File: config.mk
export PLATFORM = ihp-sg13g2
export DESIGN_NAME = shift_right_sequential
export DESIGN_NICKNAME = d
export VERILOG_FILES = /design/src/rtl/shift_pkg.sv /design/src/rtl/shift_right_step.sv /design/src/rtl/shift_right_sequential.sv
export SDC_FILE = /design/constraint.sdc
export NUM_CORES = 1
export LEC_CHECK = 0
export BUFFER_PORTS_ARGS = -buffer_cell sg13g2_buf_4
export CAP_MARGIN = 40
export CORE_MARGIN = 20
export CORE_UTILIZATION = 54
export DETAILED_ROUTE_END_ITERATION = 8
export PLACE_DENSITY = 0.78
export SLEW_MARGIN = 0
export SYNTH_ARGS = -nofsm -noshare
export SYNTH_HDL_FRONTEND = slang
export SYNTH_SLANG_ARGS = --single-unit
File: constraint.sdc
create_clock -name clk -period 1.05 [get_ports clk]
set_clock_uncertainty 0.15 [all_clocks]
set_input_delay 0 -clock clk [delete_from_list [all_inputs] [get_ports clk]]
set_output_delay 0 -clock clk [all_outputs]
set_load 0.01 [all_outputs]
File: src/rtl/shift_pkg.sv
// ----------------------------------------------------------------------------
// shift_pkg
// Definitions shared by the sequential right shifter and its datapath step.
//   SHIFT_N       : operand width (32 is the only width in use)
//   SHAMT_W       : width of a shift amount, 0..SHIFT_N-1
//   shift_state_t : control states IDLE / SHIFT / DONE
// ----------------------------------------------------------------------------
package shift_pkg;

   localparam int SHIFT_N = 32;
   localparam int SHAMT_W = $clog2(SHIFT_N);

   typedef enum logic [1:0] {
      S_IDLE,
      S_SHIFT,
      S_DONE
   } shift_state_t;

endpackage : shift_pkg

File: src/rtl/shift_right_step.sv
// ----------------------------------------------------------------------------
// shift_right_step
// Combinational single-step right shift with an explicit fill bit. The step
// is 1 bit, or 4 bits when i_by4 is set (the fill is then replicated into
// the top 4 bits).
// Ports:
//   i_data [N-1:0] : value to shift
//   i_fill         : bit shifted in at the MSB end
//   i_by4          : 1 = shift by 4, 0 = shift by 1
//   o_data [N-1:0] : shifted value
// ----------------------------------------------------------------------------
module shift_right_step
   import shift_pkg::*;
#(
   parameter int N = SHIFT_N
) (
   input  logic [N-1:0] i_data,
   input  logic         i_fill,
   input  logic         i_by4,
   output logic [N-1:0] o_data
);

   always_comb begin
      if (i_by4) begin
         o_data = {{4{i_fill}}, i_data[N-1:4]};
      end else begin
         o_data = {i_fill, i_data[N-1:1]};
      end
   end

endmodule : shift_right_step

File: src/rtl/shift_right_sequential.sv
// ----------------------------------------------------------------------------
// shift_right_sequential
// Multi-cycle logical / arithmetic right shifter with valid/ready handshakes
// on both the request and the result side. One request is in flight at a
// time; the result is held in DONE until the consumer takes it.
//
// Build option: macro SHIFT_STRIDE4_EN. When defined, the SHIFT state moves
// 4 bit positions per cycle while at least 4 remain, then 1 per cycle.
// When undefined, the shift is strictly 1 bit per cycle. Results and
// handshake behaviour are identical in both builds; only latency differs.
//
// Ports:
//   clk        : clock, rising edge
//   rst        : synchronous active-high reset
//   in_valid   : request present
//   in_ready   : request can be accepted (IDLE only)
//   in_data    : operand
//   in_shamt   : shift amount 0..N-1
//   in_arith   : 1 = sign fill, 0 = zero fill
//   out_valid  : result present (DONE)
//   out_ready  : consumer takes the result
//   out_data   : result; meaningful only while out_valid = 1
//   busy       : any state other than IDLE
// ----------------------------------------------------------------------------
module shift_right_sequential
   import shift_pkg::*;
#(
   parameter int N = SHIFT_N
) (
   input  logic                 clk,
   input  logic                 rst,
   input  logic                 in_valid,
   output logic                 in_ready,
   input  logic [N-1:0]         in_data,
   input  logic [$clog2(N)-1:0] in_shamt,
   input  logic                 in_arith,
   output logic                 out_valid,
   input  logic                 out_ready,
   output logic [N-1:0]         out_data,
   output logic                 busy
);

   localparam int SW = $clog2(N);

   shift_state_t r_state;
   shift_state_t w_state_nxt;
   logic [N-1:0]  r_work;
   logic [N-1:0]  w_work_nxt;
   logic [N-1:0]  w_step;
   logic [SW-1:0] r_remaining;
   logic [SW-1:0] w_remaining_nxt;
   logic [SW-1:0] w_dec;
   logic          r_fill;
   logic          w_fill_nxt;
   logic          w_by4;

`ifdef SHIFT_STRIDE4_EN
   assign w_by4 = (r_remaining >= SW'(4));
`else
   assign w_by4 = 1'b0;
`endif

   // Amount consumed by this cycle's step; the op ends when it uses up the
   // last remaining positions.
   assign w_dec = w_by4 ? SW'(4) : SW'(1);

   shift_right_step #(
      .N (N)
   ) u_step (
      .i_data (r_work),
      .i_fill (r_fill),
      .i_by4  (w_by4),
      .o_data (w_step)
   );

   always_comb begin
      // NOTE: every signal driven here gets a default first, so no path
      // through the case can leave one unassigned and infer a latch.
      w_state_nxt     = r_state;
      w_work_nxt      = r_work;
      w_remaining_nxt = r_remaining;
      w_fill_nxt      = r_fill;

      case (r_state)
         S_IDLE: begin
            if (in_valid) begin
               w_work_nxt      = in_data;
               w_remaining_nxt = in_shamt;
               w_fill_nxt      = in_arith & in_data[N-1];
               w_state_nxt     = (in_shamt == '0) ? S_DONE : S_SHIFT;
            end
         end
         S_SHIFT: begin
            w_work_nxt      = w_step;
            w_remaining_nxt = r_remaining - w_dec;
            if (r_remaining == w_dec) begin
               w_state_nxt = S_DONE;
            end
         end
         S_DONE: begin
            if (out_ready) begin
               w_state_nxt = S_IDLE;
            end
         end
         default: begin
            w_state_nxt = S_IDLE;
         end
      endcase
   end

   always_ff @(posedge clk) begin
      // NOTE: state is updated with non-blocking assignments so every
      // register samples the pre-edge values, independent of statement order.
      if (rst) begin
         r_state     <= S_IDLE;
         // NOTE: the working register is reset too, because it drives
         // out_data directly and that output must read zero after reset.
         r_work      <= '0;
         r_remaining <= '0;
         r_fill      <= 1'b0;
      end else begin
         r_state     <= w_state_nxt;
         r_work      <= w_work_nxt;
         r_remaining <= w_remaining_nxt;
         r_fill      <= w_fill_nxt;
      end
   end

   assign in_ready  = (r_state == S_IDLE);
   assign out_valid = (r_state == S_DONE);
   assign busy      = (r_state != S_IDLE);
   assign out_data  = r_work;

endmodule : shift_right_sequential
File: ihp-sg13g2_excerpts/config.mk
# Some lines of ihp-sg13g2/config.mk
# The design's config.mk overrides what is set with ?=.
export DONT_USE_CELLS += \
sg13g2_lgcp_1 \
sg13g2_sighold \
sg13g2_slgcp_1 \
sg13g2_dfrbp_2
export IO_PLACER_V ?= Metal2
export IO_PLACER_H ?= Metal3
export CORE_MARGIN ?= 17.5
export PLACE_DENSITY ?= 0.65
export MIN_ROUTING_LAYER    ?= Metal2
export MAX_ROUTING_LAYER    ?= Metal5
File: ihp-sg13g2_excerpts/tech.lef
# Some lines of ihp-sg13g2/lef/sg13g2_tech.lef
LAYER Metal1
  TYPE ROUTING ;
  DIRECTION HORIZONTAL ;
  PITCH 0.42 ;
  WIDTH 0.16 ;
END Metal1
LAYER Metal2
  TYPE ROUTING ;
  DIRECTION VERTICAL ;
  PITCH 0.48 ;
  WIDTH 0.20 ;
END Metal2
LAYER Metal3
  TYPE ROUTING ;
  DIRECTION HORIZONTAL ;
  PITCH 0.42 ;
  WIDTH 0.20 ;
END Metal3
LAYER Metal4
  TYPE ROUTING ;
  DIRECTION VERTICAL ;
  PITCH 0.48 ;
  WIDTH 0.20 ;
END Metal4
LAYER Metal5
  TYPE ROUTING ;
  DIRECTION HORIZONTAL ;
  PITCH 0.42 ;
  WIDTH 0.20 ;
END Metal5
# Some lines of ihp-sg13g2/lef/sg13g2_stdcell.lef
SITE CoreSite
  CLASS CORE ;
  SIZE 0.48 BY 3.78 ;
END CoreSite
File: ihp-sg13g2_excerpts/setRC.tcl
# Some lines of ihp-sg13g2/setRC.tcl
# kohm/um and pF/um, for estimates until the routed wires are extracted.
set_layer_rc -layer Metal2 -resistance 2.53519E-03 -capacitance 1.69121E-04
set_layer_rc -layer Metal3 -resistance 1.54329E-03 -capacitance 1.82832E-04
set_layer_rc -layer Metal4 -resistance 6.31424E-04 -capacitance 1.66454E-04
set_layer_rc -layer Metal5 -resistance 6.84051E-04 -capacitance 8.57431E-05
set_wire_rc -signal -resistance 2.07259E-03 -capacitance 1.73072E-04
set_wire_rc -clock -resistance 2.48603E-03 -capacitance 1.44812E-04
File: ihp-sg13g2_excerpts/cells.lib
/* An excerpt, not the whole library; the values are those that the flow read. Cells: for some kinds
   of gate, the type with the most instances after synthesis (run 1). Some cells of the worst setup
   path after layout (run 1) are included. Delay tables are given for some arcs of that path, cut to
   the rows and columns near its slews and loads. Of an arc's conditions, only those that set its
   delay on the path are kept. Further tables are examples, with their first few index points only.
   Other cells, attributes and tables are omitted. */
/* ihp-sg13g2/lib/sg13g2_stdcell_typ_1p20V_25C.lib */
library (sg13g2_stdcell_typ_1p20V_25C) {
  delay_model : table_lookup;
  capacitive_load_unit (1,pf);
  leakage_power_unit : "1pW";
  time_unit : "1ns";
  voltage_unit : "1V";
  input_threshold_pct_fall : 50;
  input_threshold_pct_rise : 50;
  nom_temperature : 25;
  nom_voltage : 1.2;
  output_threshold_pct_fall : 50;
  output_threshold_pct_rise : 50;
  slew_lower_threshold_pct_fall : 20;
  slew_lower_threshold_pct_rise : 20;
  slew_upper_threshold_pct_fall : 80;
  slew_upper_threshold_pct_rise : 80;
  operating_conditions (sg13g2_stdcell_typ_1p20V_25C) {
    process : 1;
    temperature : 25;
    voltage : 1.2;
  }
  lu_table_template (TIMING_DELAY_7x7ds1) {
    variable_1 : input_net_transition;
    variable_2 : total_output_net_capacitance;
  }
  power_lut_template (passive_POWER_7x1ds1) {
    variable_1 : input_transition_time;
  }
  cell (sg13g2_a22oi_1) {
    area : 10.8486;
    cell_leakage_power : 138.865;
    pin (Y) {
      direction : "output";
      function : "!((A1*A2)+(B1*B2))";
      max_capacitance : 0.3;
      timing () {
        related_pin : "B2";
        timing_sense : negative_unate;
        timing_type : combinational;
        when : "(A1 * !A2)";
        cell_rise (TIMING_DELAY_7x7ds1) {
          index_1 ("0.0186, 0.0966, 0.174");
          index_2 ("0.001, 0.0234");
          values ( \
            "0.0488768, 0.181292", \
            "0.0767183, 0.216653", \
            "0.0944001, 0.250369" \
          );
        }
      }
    }
    pin (A1) {
      direction : "input";
      capacitance : 0.00310361;
    }
    pin (A2) {
      direction : "input";
      capacitance : 0.00309569;
    }
    pin (B1) {
      direction : "input";
      capacitance : 0.00303787;
    }
    pin (B2) {
      direction : "input";
      capacitance : 0.00301539;
    }
  }
  cell (sg13g2_buf_8) {
    area : 23.5872;
    pin (X) {
      direction : "output";
      function : "A";
      max_capacitance : 2.4;
      timing () {
        related_pin : "A";
        timing_sense : positive_unate;
        timing_type : combinational;
        cell_rise (TIMING_DELAY_7x7ds1) {
          index_1 ("0.0966, 0.174");
          index_2 ("0.001, 0.1872");
          values ( \
            "0.0936785, 0.167695", \
            "0.118276, 0.194256" \
          );
        }
      }
    }
    pin (A) {
      direction : "input";
      capacitance : 0.00856578;
    }
  }
  cell (sg13g2_dfrbpq_1) {
    area : 48.9888;
    cell_leakage_power : 510.516;
    pin (Q) {
      direction : "output";
      function : "IQ";
      max_capacitance : 0.3;
    }
    pin (CLK) {
      direction : "input";
      capacitance : 0.00276968;
      internal_power () {
        rise_power (passive_POWER_7x1ds1) {
          index_1 ("0.0186, 0.0966");
          values ( \
            "0.0110468, 0.0106605" \
          );
        }
      }
    }
    pin (D) {
      direction : "input";
      capacitance : 0.00141962;
    }
    pin (RESET_B) {
      direction : "input";
      capacitance : 0.00508666;
    }
    ff (IQ,IQN) {
      clear : "RESET_B'";
      clocked_on : "CLK";
      next_state : "D";
    }
  }
  cell (sg13g2_dfrbpq_2) {
    area : 50.8032;
    pin (Q) {
      direction : "output";
      function : "IQ";
      max_capacitance : 0.6;
      timing () {
        related_pin : "CLK";
        timing_sense : non_unate;
        timing_type : rising_edge;
        cell_rise (TIMING_DELAY_7x7ds1) {
          index_1 ("0.0186, 0.0966");
          index_2 ("0.0468, 0.078, 0.1296");
          values ( \
            "0.239245, 0.282804, 0.354412", \
            "0.276785, 0.320311, 0.392013" \
          );
        }
      }
    }
    pin (CLK) {
      direction : "input";
      capacitance : 0.00277906;
    }
    pin (D) {
      direction : "input";
      capacitance : 0.00142328;
    }
    pin (RESET_B) {
      direction : "input";
      capacitance : 0.00513072;
    }
    ff (IQ,IQN) {
      clear : "RESET_B'";
      clocked_on : "CLK";
      next_state : "D";
    }
  }
  cell (sg13g2_inv_1) {
    area : 5.4432;
    cell_leakage_power : 63.0032;
    pin (Y) {
      direction : "output";
      function : "!(A)";
      max_capacitance : 0.3;
    }
    pin (A) {
      direction : "input";
      capacitance : 0.00286745;
    }
  }
  cell (sg13g2_nor2_1) {
    area : 7.2576;
    cell_leakage_power : 82.9235;
    pin (Y) {
      direction : "output";
      function : "!(A+B)";
      max_capacitance : 0.3;
    }
    pin (A) {
      direction : "input";
      capacitance : 0.00304068;
    }
    pin (B) {
      direction : "input";
      capacitance : 0.00291906;
    }
  }
  cell (sg13g2_nor2_2) {
    area : 10.8864;
    pin (Y) {
      direction : "output";
      function : "!(A+B)";
      max_capacitance : 0.3;
      timing () {
        related_pin : "A";
        timing_sense : negative_unate;
        timing_type : combinational;
        cell_fall (TIMING_DELAY_7x7ds1) {
          index_1 ("0.0966, 0.174, 0.3294");
          index_2 ("0.001, 0.0234");
          values ( \
            "0.0488899, 0.091966", \
            "0.0630889, 0.119788", \
            "0.0821447, 0.160538" \
          );
        }
      }
    }
    pin (A) {
      direction : "input";
      capacitance : 0.00580332;
    }
    pin (B) {
      direction : "input";
      capacitance : 0.00560432;
    }
  }
}
* Yosys cells after proc, flatten, opt, wreduce, memory -nomap -nowiden
Index checks and enable logic that the tools add are counted.
** Word-level totals
- Logic and storage cells :: 28
- Bits in read-only memories :: 0
- Memories kept :: 0
- Bits in writable memories :: 0
- Bits of input ports :: 42
- Output and inout port bits :: 35
- Flip-flop bits (word level) :: 40
- Bits in latches :: 0
** Cells by class
- Shifts and indexed selects :: 0
- Multipliers :: 0
- Reductions and logical operators :: 7
- Add/sub/neg operators :: 1
- Order comparisons :: 0
- Divide/modulo/power cells :: 0
- Muxes and demuxes :: 9
- Equal/unequal tests :: 6
- Bitwise logic cells :: 1
** Operators by type and width (count)
- 32-bit case mux with 2 select lines :: 1
- 32-bit 2-to-1 mux :: 1
- 5-bit case mux with 2 select lines :: 1
- 2-bit 2-to-1 mux :: 4
- 2-bit case mux with 3 select lines :: 1
- 5-bit by 1-bit equality test with 1-bit output (second input constant) :: 1
- 5-bit zero test :: 1
- 5-bit 2-to-1 mux :: 1
- 5-bit by 1-bit subtractor with 5-bit output (second input constant) :: 1
- 2-bit != test (second input constant) :: 2
- 2-bit AND reduction :: 2
- 2-bit nonzero test :: 2
- 3-bit AND reduction :: 1
- 2-bit by 1-bit equality test with 1-bit output (second input constant) :: 1
- 2-bit equality test (second input constant) :: 1
- 2-bit zero test :: 1
- 2-bit by 1-bit != test with 1-bit output (second input constant) :: 1
- 1-bit AND :: 1

* Depth between registers and ports, before layout
Gate-level depths: netlist (run 1).
- Depth after elaboration :: 4
- Depth in mapped cells :: 7
- Depth with buffers taken out :: 4

* Hierarchy
From an unflattened synthesis (run 1), not the netlist that was laid out.
** Second synthesis, totals
- Cell total of the unflattened synthesis :: 280
- Area total of the unflattened synthesis :: 5272.5 um2
** By module, submodules not included
- shift_right_sequential :: seq. area each 1959.6 um2, times used 1, cells each 244, area each 4519.5 um2
- shift_right_step :: seq. area each 0.0 um2, times used 1, cells each 36, area each 753.0 um2

* Worst setup path after synthesis (run 1)
Ideal clock, no wire load.
- Kind :: reg2reg
- From :: reg r_state[1]
- To :: reg r_state[1]
- Cell stages (with the launch flop) :: 6
- Clock period less this slack :: 0.974 ns
- Buffers on the path :: 1
- Data arrival time :: 0.688 ns
- Data required time :: 0.764 ns
- Slack :: 0.076 ns
- Library setup time :: 0.136 ns
- Path through :: dfrbpq_1 > buf_8 > nor2b_2 > nor2b_1 > nor2_1 > nor4_2
** Between the ends
- Word-level cells in the longest chain between the ends :: 3
- Elaborated cells on any way between the ends :: 8
- Those cells by class :: eq/ne: 5; mux: 1; reduce/logical: 2
** Ends and longest elaborated chain
- start: declaration :: RTL line shift_right_sequential.sv:45 : shift_state_t r_state;
- start signal: assignment :: RTL line shift_right_sequential.sv:122 : r_state <= w_state_nxt;
- 2-bit equality test (*)
- net out_valid :: RTL line shift_right_sequential.sv:37 : output logic out_valid,
- 2-bit by 1-bit != test with 1-bit output (no line)
- 3-bit AND reduction (no line)
Mark *: on every way through the listed nets, which the timed path passes. The rest lies on a longest branch.
A chain may end at the register's enable or synchronous reset.

* Worst setup path in the final report (run 1)
- From :: reg r_state[0]
- To :: reg r_work[27] (netlist: out_data[27])
** Between the ends
- Word-level cells in the longest chain between the ends :: 3
- Elaborated cells on any way between the ends :: 6
- Those cells by class :: eq/ne: 2; mux: 1; reduce/logical: 3
** Ends and longest elaborated chain
- 2-bit by 1-bit equality test with 1-bit output / 2-bit zero test (equally long branches) :: RTL line shift_right_sequential.sv:84 : case (r_state)
- 2-bit nonzero test (no line) / 2-bit != test (equally long branches)
- 2-bit AND reduction (no line)
- end signal: assignment :: RTL line shift_right_sequential.sv:123 : r_work <= w_work_nxt;
- end: declaration :: RTL line shift_right_sequential.sv:47 : logic [N-1:0] r_work;
Several ways; a longest one is shown, not always the timed one.

* Use of the excerpt's cells after synthesis (run 1)
** Instances and area
- nor2_1 :: count 67, total area 486.3 um2
- dfrbpq_1 :: count 40, total area 1959.6 um2
- nor2_2 :: count 33, total area 359.3 um2
- inv_1 :: count 33, total area 179.6 um2
- a22oi_1 :: count 30, total area 325.5 um2
- buf_8 :: count 8, total area 188.7 um2
- types not in the excerpt (23) :: count 95, total area 1134.0 um2
- all cells :: count 306, total area 4632.8 um2

* Slew, load and delay along the final worst setup path (run 1)
Extracted parasitics: loads include the wires, and delays are computed at the effective capacitance, not at the whole load.
** Launch
- Kind :: reg2reg
- Clock arrival at the launching flip-flop :: 0.2194 ns
** Arcs
- dfrbpq_2 :: arc CLK->Q, edge in and out rise->rise, input wire delay 0.0000 ns, input transition 0.0421 ns, fanout 7, output load 0.0551 pF, cell delay 0.2611 ns
- buf_8 :: arc A->X, edge in and out rise->rise, input wire delay 0.0018 ns, input transition 0.1184 ns, fanout 6, output load 0.0613 pF, cell delay 0.1244 ns
- buf_16 :: arc A->X, edge in and out rise->rise, input wire delay 0.0007 ns, input transition 0.0456 ns, fanout 6, output load 0.0321 pF, cell delay 0.0751 ns
- nor2_2 :: arc B->Y, edge in and out rise->fall, input wire delay 0.0005 ns, input transition 0.0229 ns, fanout 1, output load 0.0131 pF, cell delay 0.0364 ns
- a22oi_1 :: arc B2->Y, edge in and out fall->rise, input wire delay 0.0003 ns, input transition 0.0319 ns, fanout 1, output load 0.0170 pF, cell delay 0.1486 ns
- nor2_2 :: arc A->Y, edge in and out rise->fall, input wire delay 0.0004 ns, input transition 0.1808 ns, fanout 1, output load 0.0074 pF, cell delay 0.0804 ns
- nor3_2 :: arc B->Y, edge in and out fall->rise, input wire delay 0.0000 ns, input transition 0.0510 ns, fanout 1, output load 0.0037 pF, cell delay 0.0871 ns
** At the end point
- Data arrival time :: 1.0364 ns
- Data required time :: 0.9956 ns
- Slack :: -0.0408 ns

==> out/summary.log, run 1 <==
qor: route.final_antenna_net_count 0
qor: worst_setup_path.end_kind flip-flop
qor: worst_setup_path.worst_path_dominant_cell_family flip-flops
qor: cells_and_area.layout-drive-gt1-share 0.393
qor: placed_design.gp_routability_congestion 0.525
qor: status.violations setup timing
qor: clock_network.ctsRootBufferMaster buf_4
qor: synth.post_synthesis_sequential_element_count 40
qor: synth.synth_ff_type dfrbpq_1
qor: route.wirelength 12.9 mm
qor: route.viasPerCell 5.60
qor: cells_and_area.nNetsFinal 548
qor: worst_setup_path.crit_path_max_fanout 7
qor: timing.grt_setup_unrepaired yes
qor: route.detail_route.iter0.violations 198
qor: clock_network.numCtsBuffers 9
qor: synth.synthesis.instances 306
qor: placed_design.detailed_place_hpwl 8.32 mm
qor: die.core_area 8010 um^2
qor: route.route.detailed.drc 0
qor: power.power.ir.vdd_worst 0.00732 V
qor: route.drt_metal2_wl 7.18 mm
qor: clock_network.clk_pin_slew 40 ps
qor: die.fp.dieW 133 um
qor: synth.synth.lib_cells_used.distinct 29
qor: timing.setup_violations 8
qor: grt.grt_antenna_before_repair 0
qor: route.detailroute.wirelength.metal3 4.89 mm
qor: worst_setup_path.cpMostUsedCell nor2_2
qor: worst_setup_path.worst_path_max_delay_cell dfrbpq_2
qor: synth.yosysSeqAreaShare 0.423
qor: placed_design.port-buffer-count 76
qor: synth.yosys_warnings 1
qor: flow_run.maxCapViolations 0
qor: route.dr.pass1.iters 4
qor: grt.grt_util_all_layers 0.0884
qor: cells_and_area.fill_cells 210
qor: die.die_height 133 um
qor: timing.slew_headroom 0.911
qor: timing.worst-slew-pin-transition 222 ps
qor: worst_setup_path.crit_required 1000 ps
qor: cells_and_area.fin_util 0.918
qor: worst_setup_path.critical-path-max-stage-delay 260 ps
qor: clock_network.cts_tree done
qor: timing.finalWorstPathRequiredPeriod 1090 ps
qor: clock_network.htree_levels 3
qor: grt.remaining_global_route_overflow 0
qor: timing.fin_setup_tns -134 ps
qor: route.via_count 2,820
qor: synth.synthTopCellsByCount 67 x nor2_1, 40 x dfrbpq_1, 33 x inv_1, 33 x nor2_2
qor: route.wl_per_cell 25.6 um
qor: die.floorplan.tapcells 0
qor: grt.first_global_vias 2,652
qor: timing.clock.fmax 917 MHz
qor: worst_setup_path.critical_path_buf_inv_count 2
qor: synth.postSynthAreaPerCell 15.1 um^2
qor: timing.period_share 1.04
qor: synth.most_frequently_used_cell_type_in_the_post_synthesis_netlist nor2_1
qor: die.row_count 23
qor: die.die_area 17,600 um^2
qor: grt.grt_first_pass_wirelength 17.4 mm
qor: power.power.leakage 126 nW
qor: clock_network.cts_num_sinks 40
qor: timing.drv_slew 0
qor: grt.maximum_number_of_pins_on_one_net_before_global_route_repair 9
qor: cells_and_area.n_antenna_cell 0
qor: timing.postLayoutSetupSlackWorst -40.8 ps
qor: worst_setup_path.setup.worst_path.class reg -> reg
qor: status.run_status finished with violations
qor: die.start_util 0.578
qor: worst_setup_path.worstPathCellList buf_8 -> buf_16 -> nor2_2 -> a22oi_1 -> nor2_2 -> nor3_2
qor: synth.post_synth_instance_area 4630 um^2
qor: synth.synth_top_cells_by_area dfrbpq_1 42%, nor3_2 11%, nor2_1 10%
qor: synth.post-synth-top-area-fraction 0.423
qor: worst_setup_path.arrival 1040 ps
qor: cells_and_area.flow.area_growth_from_synthesis 58.8%
qor: hold_path.worst_hold_path_type in -> reg
qor: clock_network.max-clock-path-buffers 2
qor: power.p_per_area 606 nW/um^2
qor: die.floorplan.io_pins 77
qor: route.dr_wl_metal4 831 um
qor: synth.synth_area_leader_cell dfrbpq_1
qor: clock_network.clkLatencyLatePin 220 ps
qor: timing.finalHoldViolCount 0
qor: timing.drv_fanout 0
qor: worst_setup_path.cp-start-kind flip-flop
[metrics by stage]
step	cells	area, um^2	setup WS [ps]	power [mW]	hold WS, ps
3_5_place_dp	440	6180	-106	3.52	40.4
3_3_place_gp	440	6180	-38.3	3.49	37.8
4_1_cts	491	7030	-14.5	4.29	11.9
5_1_grt	504	7360	-84.2	4.63	28.9
2_1_floorplan	345	4920	76.1	3.05	-36.1
6_report	504	7360	-40.8	4.46	43.4
[metal layers]
layer   up-vias  GRT usage  part of all wire
Metal1     1396          -                 -
Metal2     1294      0.244              0.56
Metal3      128      0.121              0.38
Metal4        2    0.00482             0.064
Metal5        -          0           0.00046
[state kept, by name, indices dropped and copies added (netlist names)]
name         count
out_data        32
r_fill           1
r_state          2
r_remaining      5
[placed cells by master, fill, tap and decap left out, types with 30 or more instances in the layout]
master         netlist  routed
buf_1               12      30
a22oi_1             30      30
dlygate4sd3_1        0      41
nor2_1              67      60
dfrbpq_1            40      38
inv_1               33      32
tiehi                1      40
nor3_2              30      32
buf_4                1      88
nor2_2              33      40
[timing repair]
action	CTS	global route
endpoints found under the hold margin	38	1
endpoints found under the setup margin	36	32
gates resized for setup	9	35
pin swaps	4	15
hold buffers	40	1
setup buffers	2	12
[where the power goes]
group | switching [mW] | total, mW | internal (mW)
clock network | 0.343 | 0.657 | 0.314
logic | 0.625 | 1.37 | 0.749
registers | 0.126 | 2.42 | 2.30
[worst register-to-register path, stage by stage, from the launching register on]
cell and delay (ps):
dfrbpq_2 260, buf_8 130, buf_16 80, nor2_2 40, a22oi_1 150, nor2_2 80
nor3_2 90
[path summary, 6_finish.rpt]
path / from / to / slack, ps / cells after the start
worst min-delay path: in_valid / out_data[24] / 40 / 5
worst max register to register: r_state[0] / out_data[27] / -40 / 6
worst max-delay path: r_state[0] / out_data[27] / -40 / 6
worst min register to register: r_fill / r_fill / 160 / 2
[final cells by class]
type | count | area (um^2) | share of cell area
multi-input cells | 207 | 2250 | 0.306
clock buffers | 9 | 131 | 0.0178
tie cells | 40 | 290 | 0.0395
repair buffers | 174 | 2530 | 0.345
flip-flops and latches | 40 | 1960 | 0.267
inverters | 34 | 189 | 0.0256
[logic make-up (layout without fill, tap and decap cells)]
family | Yosys count | count (layout) | share of synthesized area
muxes | 4 | 4 | 0.0157
DFF | 40 | 40 | 0.423
AOI/OAI and AO/OA | 45 | 45 | 0.103
other | 1 | 40 | 0.00157
buffers and inverters | 58 | 217 | 0.109
and+or+nand+nor | 158 | 158 | 0.348
Power figures use the tool's default switching activity.
==> run 2, diff against run 1 <==
--- a/config.mk
+++ b/config.mk
@@ -5,12 +5,13 @@
 export SDC_FILE = /design/constraint.sdc
 export NUM_CORES = 1
 export LEC_CHECK = 0
+export ABC_AREA = 1
 export BUFFER_PORTS_ARGS = -buffer_cell sg13g2_buf_4
-export CAP_MARGIN = 40
 export CORE_MARGIN = 20
-export CORE_UTILIZATION = 54
+export CORE_UTILIZATION = 50
+export CTS_CLUSTER_DIAMETER = 200
 export DETAILED_ROUTE_END_ITERATION = 8
-export PLACE_DENSITY = 0.78
+export PLACE_DENSITY = 0.77
 export SLEW_MARGIN = 0
 export SYNTH_ARGS = -nofsm -noshare
 export SYNTH_HDL_FRONTEND = slang
==> run 2 against run 1 <==
Against the previous run: global-route usage up 0.67 points; the flow still finishes with violations (setup timing); setup slack worse by 32 ps; sequential power shrank 4%; largest cell class unchanged.
==> out/summary.log, run 2 <==
qor: worst_setup_path.critical-path-max-stage-delay 220 ps
qor: cells_and_area.most_used_cells_in_the_layout_excluding_fill_and_tap_cells 93 x buf_4, 45 x nand2_1, 41 x dlygate4sd3_1
qor: die.die_area 15,500 um^2
qor: synth.postSynthAreaPerCell 16.2 um^2
qor: synth.synth.lib_cells_used.distinct 21
qor: timing.grt_setup_unrepaired yes
qor: die.start_util 0.533
qor: synth.post_synthesis_sequential_element_count 40
qor: route.via_count 2,299
qor: cells_and_area.final_cell_area 6040 um^2
qor: power.power.leakage 110 nW
qor: placed_design.port-buffer-count 76
qor: clock_network.ctsRootBufferMaster buf_4
qor: clock_network.cts_num_sinks 40
qor: synth.yosys_warnings 1
qor: synth.post-synth-top-area-fraction 0.551
qor: route.route.detailed.drc 0
qor: synth.synth-compound-area-share 0.222
qor: status.run_status finished with violations
qor: cells_and_area.nNetsFinal 450
qor: synth.synth_comb_area_leader compound AO/OA/AOI/OAI gates
qor: synth.post_synth_instance_area 3560 um^2
qor: placed_design.detailed_place_hpwl 6.95 mm
qor: synth.synth_top_cells_by_area dfrbpq_1 55%, a21oi_1 10%, nand2_1 9.2%
qor: timing.drv_slew 0
qor: synth.yosysSeqAreaShare 0.551
qor: synth.synth_area_leader_cell dfrbpq_1
qor: route.detail_route.iter0.violations 164
qor: grt.grt_util_all_layers 0.0951
qor: power.power_switching_share 0.214
qor: die.die_height 124 um
qor: worst_setup_path.worst_path_max_delay_cell dfrbpq_2
qor: power.comb_power_share 0.225
qor: grt.grt_first_pass_wirelength 16.1 mm
qor: hold_path.worstHoldEndpoint out_data[11]
qor: synth.synth_ff_type dfrbpq_1
qor: worst_setup_path.worstPathCellList inv_4 -> nor2_2 -> buf_4 -> buf_4 -> a22oi_1 -> a21oi_1
qor: worst_setup_path.crit-reg2reg-capture out_data[14]
qor: hold_path.hold-path-cell-count 3
qor: grt.first_global_vias 2,302
qor: timing.slew_headroom 0.928
qor: route.viasPerCell 5.66
qor: cells_and_area.most_common_cell_after_layout_fill_and_taps_aside buf_4
qor: grt.remaining_global_route_overflow 0
qor: route.final_antenna_net_count 0
qor: die.row_count 21
qor: route.dr.pass1.iters 4
qor: synth.synth_simple_gate_area_share 0.153
qor: synth.synthMuxAreaShare 0
qor: worst_setup_path.arrival 1050 ps
qor: flow_run.maxCapViolations 0
qor: placed_design.total_instance_count_after_detailed_placement 346
qor: worst_setup_path.crit_path_max_fanout 8
qor: power.power.ir.vdd_worst 0.00590 V
qor: die.core_area 6670 um^2
qor: clock_network.clk_pin_slew 50 ps
qor: timing.worst-slew-pin-transition 180 ps
qor: power.p_per_area 636 nW/um^2
qor: timing.drv_fanout 0
qor: power.internal_pwr_total 3.02 mW
qor: timing.setup_violations 18
qor: clock_network.cts_tree done
qor: cells_and_area.area.sequential 1960 um^2
qor: worst_setup_path.launch_point_of_the_worst_reg_to_reg_path r_state[0]
qor: clock_network.numCtsBuffers 9
qor: synth.synthesis.instances 220
qor: hold_path.hold_path.startpoint rst
qor: cells_and_area.n_antenna_cell 0
qor: die.fp.dieW 124 um
qor: worst_setup_path.cp-start-kind flip-flop
qor: route.wirelength 11.1 mm
qor: placed_design.gp_routability_congestion 0.532
qor: synth.post_synth_xor_area_fraction 0.00408
qor: status.violations setup timing
qor: cells_and_area.layout-drive-gt1-share 0.278
qor: worst_setup_path.end_kind flip-flop
qor: cells_and_area.fill_cells 180
qor: power.clkPwrFrac 0.170
qor: cells_and_area.multi_input_area 1370 um^2
qor: timing.postLayoutSetupSlackWorst -73.1 ps
qor: die.floorplan.io_pins 77
qor: die.floorplan.tapcells 0
qor: hold_path.worst_hold_path_type in -> reg
qor: timing.finalHoldViolCount 0
qor: worst_setup_path.crit_required 980 ps
qor: timing.period_share 1.07
qor: cells_and_area.largest_register_ff_count 32
qor: cells_and_area.flow.area_growth_from_synthesis 69.7%
qor: synth.most_frequently_used_cell_type_in_the_post_synthesis_netlist nand2_1
qor: timing.clock.fmax 890 MHz
qor: cells_and_area.fin_cells 406
qor: placed_design.post_dp_area 5060 um^2
qor: clock_network.htree_levels 3
qor: timing.fin_setup_tns -378 ps
qor: route.wl_per_cell 27.2 um
qor: grt.grt_antenna_before_repair 0
qor: power.switching_power 0.820 mW
qor: worst_setup_path.reg2regPathDepth 6
qor: worst_setup_path.cpMostUsedCell buf_4
qor: synth.synthTopCellsByCount 45 x nand2_1, 41 x a21oi_1, 40 x dfrbpq_1
qor: clock_network.clkLatencyLatePin 220 ps
qor: grt.maximum_number_of_pins_on_one_net_before_global_route_repair 9
qor: clock_network.max-clock-path-buffers 2
qor: power.pwr-share-seq 0.604
qor: worst_setup_path.setup.worst_path.class reg -> reg
qor: worst_setup_path.timing.reg2reg.setup_slack -70 ps
qor: timing.finalWorstPathRequiredPeriod 1120 ps
==> run 2: cell types whose count changed after synthesis, sizes merged, moves of 3 or more <==
cell | before | now
a21oi | 8 | 41
buf | 24 | 14
inv | 34 | 14
mux2 | 4 | 0
nand2 | 4 | 47
nand3 | 2 | 6
nor2 | 100 | 8
nor2b | 4 | 1
nor3 | 35 | 2
nor4 | 3 | 0
o21ai | 4 | 10
==> run 2: worst max-delay path by stage <==
stage / start / to / slack (ps)
5_1_grt: r_state[0] / out_data[23] / -110
6_report: r_state[0] / out_data[14] / -70
2_1_floorplan: r_state[0] / out_data[10] / 30
3_3_place_gp: r_state[1] / out_data[20] / 6
3_5_place_dp: r_state[1] / out_data[28] / -40
4_1_cts: r_state[0] / out_data[8] / -2
==> run 2: area by class of cell <==
| class | instances | share of cell area |
|---|---|---|
| inverters | 14 | 0.0156 |
| tie cells | 40 | 0.0481 |
| repair buffers | 152 | 0.363 |
| multi-input cells | 151 | 0.227 |
| clock buffers | 9 | 0.0216 |
| flip-flops and latches | 40 | 0.325 |
==> run 2: stage by stage <==
stage	hold slack (ps)	utilization	worst slack [ps]	power, mW
final	160	0.905	-73.1	3.84
after global routing	148	0.905	-108	3.98
after CTS	149	0.883	-1.85	3.74
after detailed placement	2.91	0.759	-35.4	3.00
after global placement	9.54	0.759	5.50	2.98
after floorplan	-35.7	-	26.7	2.64
==> run 2: logic make-up (layout without fill, tap and decap cells) <==
logic type             Yosys count  in the layout
AND/OR/NAND/NOR                 69             69
buffers and inverters           28            175
flip-flops                      40             40
XOR/XNOR                         1              1
other                            1             40
AO/OA/AOI/OAI                   81             81
==> run 2: per-layer routing <==
metal   part of all wire  track usage  wire [um]
Metal4             0.070       0.0130        778
Metal3              0.38        0.127       4160
Metal2              0.55        0.259       6110
Metal5            0.0019            0         21
==> run 2: worst max-delay path: cells and delay by family (launching register included) <==
family,cells,cell delay [ps]
compound gates,2,210
buf+inv,3,320
flops,1,220
simple gates,1,90
==> run 2: power by group through the flow <==
stage | logic (mW) | clock network, mW | registers [mW]
detailed placement | 0.666 | 0 | 2.33
global route | 0.931 | 0.726 | 2.33
finish | 0.865 | 0.654 | 2.32
global placement | 0.653 | 0 | 2.33
CTS | 0.778 | 0.648 | 2.31
floorplan | 0.309 | 0 | 2.33
==> run 2: what timing repair did <==
action	CTS	global route
endpoints found under the hold margin	40	0
resized for setup	4	13
hold buffers	41	0
setup buffers	1	9
pin swaps	1	6
setup endpoints to repair	33	37
==> run 3, diff against run 2 <==
--- a/config.mk
+++ b/config.mk
@@ -12,6 +12,7 @@
 export CTS_CLUSTER_DIAMETER = 200
 export DETAILED_ROUTE_END_ITERATION = 8
 export PLACE_DENSITY = 0.77
+export SETUP_SLACK_MARGIN = 0.3
 export SLEW_MARGIN = 0
 export SYNTH_ARGS = -nofsm -noshare
 export SYNTH_HDL_FRONTEND = slang
==> run 3 against run 2 <==
Against the previous run: the flow now stops in global routing (5_1_grt); synthesized area unchanged; synthesized cell count is the same.
==> out/summary.log, run 3 <==
qor: grt.grt_antenna_before_repair 0
qor: timing.grt-worst-endpoint r_state[0]$_SDFFE_PP0P_/D
qor: status.failed_stage global routing (5_1_grt)
qor: synth.yosys_warnings 1
qor: clock_network.ctsRootBufferMaster buf_4
qor: synth.synth_top_cells_by_area dfrbpq_1 55%, a21oi_1 10%, nand2_1 9.2%
qor: clock_network.max-clock-path-buffers 2
qor: die.start_util 0.533
qor: synth.synthesis.instances 220
qor: die.row_count 21
qor: status.firstError [ERROR DPL-0033] detailed placement checks failed during check placement.
qor: status.run_status stopped before the end
qor: clock_network.htree_levels 3
qor: synth.synth_area_leader_cell dfrbpq_1
qor: placed_design.post_dp_area 5130 um^2
qor: synth.most_frequently_used_cell_type_in_the_post_synthesis_netlist nand2_1
qor: placed_design.gp_routability_congestion 0.540
qor: synth.post_synthesis_sequential_element_count 40
qor: synth.post-synth-top-area-fraction 0.551
qor: synth.yosysSeqAreaShare 0.551
qor: clock_network.numCtsBuffers 9
qor: die.floorplan.io_pins 77
qor: timing.timing.repair.worst_endpoint_type register data pin
qor: synth.postSynthAreaPerCell 16.2 um^2
qor: placed_design.preCtsSetupSlack -11.2 ps
qor: synth.synthTopCellsByCount 45 x nand2_1, 41 x a21oi_1, 40 x dfrbpq_1
qor: die.fp.dieW 124 um
qor: grt.maximum_number_of_pins_on_one_net_before_global_route_repair 9
qor: clock_network.cts_num_sinks 40
qor: synth.post_synth_instance_area 3560 um^2
qor: placed_design.port-buffer-count 76
qor: synth.synth.lib_cells_used.distinct 21
qor: placed_design.total_instance_count_after_detailed_placement 356
qor: synth.synth_ff_type dfrbpq_1
qor: placed_design.detailed_place_hpwl 6.95 mm
qor: die.die_height 124 um
## run 3: repair_timing
action,in CTS
endpoints found under the setup margin,43
hold endpoints to repair,40
setup buffers,7
pin swaps,17
hold buffers,38
resized for setup,31
## run 3: stage by stage
| stage | TNS [ps] | utilization | hold WS (ps) |
|---|---|---|---|
| CTS | 0 | 0.925 | -73.7 |
| global placement | 0 | 0.769 | 17.4 |
| detailed placement | -37.6 | 0.769 | 17.4 |
| floorplan | 0 | - | -35.7 |
## run 3: cell families after synthesis
family | after synthesis | share of synthesized area
AO/OA/AOI/OAI | 81 | 0.222
AND/OR/NAND/NOR | 69 | 0.153
XOR/XNOR | 1 | 0.00408
buffers and inverters | 28 | 0.0679
other | 1 | 0.00204
flip-flops | 40 | 0.551
==> run 4, diff against run 3 <==
--- a/config.mk
+++ b/config.mk
@@ -8,11 +8,9 @@
 export ABC_AREA = 1
 export BUFFER_PORTS_ARGS = -buffer_cell sg13g2_buf_4
 export CORE_MARGIN = 20
-export CORE_UTILIZATION = 50
-export CTS_CLUSTER_DIAMETER = 200
+export CORE_UTILIZATION = 40
 export DETAILED_ROUTE_END_ITERATION = 8
-export PLACE_DENSITY = 0.77
-export SETUP_SLACK_MARGIN = 0.3
+export PLACE_DENSITY_LB_ADDON = 0.15
 export SLEW_MARGIN = 0
 export SYNTH_ARGS = -nofsm -noshare
 export SYNTH_HDL_FRONTEND = slang
==> run 4 against run 3 <==
Against the previous run: the flow now finishes, with violations (setup timing).
==> out/summary.log, run 4 (synthesis gave the netlist of run 2 again) <==
qor: timing.slew_headroom 0.940
qor: grt.grt_antenna_before_repair 0
qor: timing.period_share 1.03
qor: power.internal_pwr_total 3.02 mW
qor: worst_setup_path.crit_path_max_fanout 8
qor: grt.first_global_vias 2,221
qor: route.detail_route.iter0.violations 91
qor: grt.grt_first_pass_wirelength 14.2 mm
qor: power.clkPwrFrac 0.169
qor: clock_network.htree_levels 3
qor: route.via_count 2,080
qor: grt.maximum_number_of_pins_on_one_net_before_global_route_repair 9
qor: worst_setup_path.worstPathCellList inv_4 -> nor2_2 -> inv_2 -> nand2_2 -> inv_4 -> buf_8 -> a22oi_1 -> a21oi_2
qor: clock_network.max-clock-path-buffers 2
qor: route.wl_per_cell 22.7 um
qor: timing.postLayoutSetupSlackWorst -31.2 ps
qor: cells_and_area.nNetsFinal 449
qor: placed_design.port-buffer-count 76
qor: timing.worst-slew-pin-transition 150 ps
qor: timing.setup_violations 3
qor: worst_setup_path.critical_path_buf_inv_count 4
qor: timing.clock.fmax 925 MHz
qor: worst_setup_path.crit_required 1000 ps
qor: clock_network.cts_tree done
qor: power.comb_power_share 0.220
qor: timing.finalHoldViolCount 0
qor: timing.fin_setup_tns -39.9 ps
qor: cells_and_area.largest_register_ff_count 32
qor: die.start_util 0.417
qor: clock_network.clk_pin_slew 40 ps
qor: power.power.leakage 213 nW
qor: worst_setup_path.end_kind flip-flop
qor: cells_and_area.most_common_cell_after_layout_fill_and_taps_aside buf_4
qor: power.switching_power 0.761 mW
qor: worst_setup_path.worst_path_max_delay_cell dfrbpq_2
qor: worst_setup_path.worst_path_dominant_cell_family buffers and inverters
qor: flow_run.maxCapViolations 0
qor: worst_setup_path.cpMostUsedCell inv_4
qor: placed_design.gp_routability_congestion 0.520
qor: hold_path.worst_hold_path_type in -> reg
qor: clock_network.cts_num_sinks 40
qor: timing.whs 152 ps
qor: worst_setup_path.critical-path-max-stage-delay 210 ps
qor: route.viasPerCell 5.14
qor: power.power_switching_share 0.201
qor: timing.drv_slew 0
qor: die.die_height 134 um
qor: die.core_area 8530 um^2
qor: die.floorplan.tapcells 0
qor: die.fp.dieW 134 um
qor: clock_network.clkLatencyLatePin 230 ps
qor: route.wirelength 9.19 mm
qor: timing.finalWorstPathRequiredPeriod 1080 ps
qor: cells_and_area.layout-drive-gt1-share 0.281
qor: cells_and_area.flow.area_growth_from_synthesis 69.8%
qor: route.final_antenna_net_count 0
qor: grt.remaining_global_route_overflow 0
qor: die.row_count 24
qor: placed_design.preCtsSetupSlack -13.0 ps
qor: status.run_status finished with violations
qor: die.die_area 18,000 um^2
qor: grt.grt_util_all_layers 0.0720
qor: timing.grt_setup_unrepaired yes
qor: status.violations setup timing
qor: cells_and_area.n_antenna_cell 0
qor: placed_design.detailed_place_hpwl 6.74 mm
qor: cells_and_area.fin_util 0.707
qor: worst_setup_path.setup.worst_path.class reg -> reg
qor: clock_network.ctsRootBufferMaster buf_4
qor: route.dr.pass1.iters 4
qor: worst_setup_path.arrival 1030 ps
qor: cells_and_area.fill_cells 387
qor: power.p_per_area 627 nW/um^2
qor: clock_network.numCtsBuffers 9
qor: cells_and_area.most_used_cells_in_the_layout_excluding_fill_and_tap_cells 89 x buf_4, 44 x nand2_1, 41 x dlygate4sd3_1
qor: route.route.detailed.drc 0
qor: timing.drv_fanout 0
qor: power.pwr-share-seq 0.611
qor: power.power.ir.vdd_worst 0.00867 V
qor: worst_setup_path.cp-start-kind flip-flop
qor: die.floorplan.io_pins 77
run 4: metrics by stage:
step / instances / area (um^2) / power [mW]
5_1_grt: 405 / 6040 / 3.95
3_5_place_dp: 350 / 5110 / 3.01
6_report: 405 / 6040 / 3.79
4_1_cts: 400 / 5910 / 3.75
2_1_floorplan: 259 / 3840 / 2.64
3_3_place_gp: 350 / 5110 / 3.00
run 4: path summary, 6_finish.rpt:
kind	from	to	slack (ps)	cells after the start
max	r_state[0]	out_data[15]	-30	8
min	rst	r_fill	150	3
max reg2reg	r_state[0]	out_data[15]	-30	8
min reg2reg	r_fill	r_fill	170	2
run 4: power by group through the flow:
stage | clock network [mW] | logic (mW) | registers, mW
3_3_place_gp | 0 | 0.672 | 2.33
6_report | 0.639 | 0.834 | 2.31
3_5_place_dp | 0 | 0.678 | 2.33
2_1_floorplan | 0 | 0.309 | 2.33
4_1_cts | 0.663 | 0.778 | 2.31
5_1_grt | 0.722 | 0.906 | 2.32
run 4: tightest hold or removal path: stages:
cell           delay [ps]
dlygate4sd3_1         350
buf_4                 110
nor3_1                 40
run 4: cell type report:
cell class | count | area (um^2) | share of cell area
multi-input combinational | 151 | 1360 | 0.225
timing repair buffer | 151 | 2200 | 0.365
tie | 40 | 290 | 0.0481
inverter | 14 | 94.3 | 0.0156
clock buffer | 9 | 131 | 0.0216
sequential | 40 | 1960 | 0.325
run 4: timing repair:
| action | 4_1_cts | 5_1_grt |
|---|---|---|
| pin swaps | 1 | 7 |
| hold buffers | 41 | 0 |
| endpoints found under the hold margin | 40 | 0 |
| endpoints found under the setup margin | 15 | 37 |
| setup buffers | 0 | 5 |
| gates resized for setup | 2 | 16 |
run 4: per-layer routing:
layer	track usage	wire length [um]
Metal4	0	106
Metal2	0.199	5290
Metal5	0	0
Metal3	0.102	3800
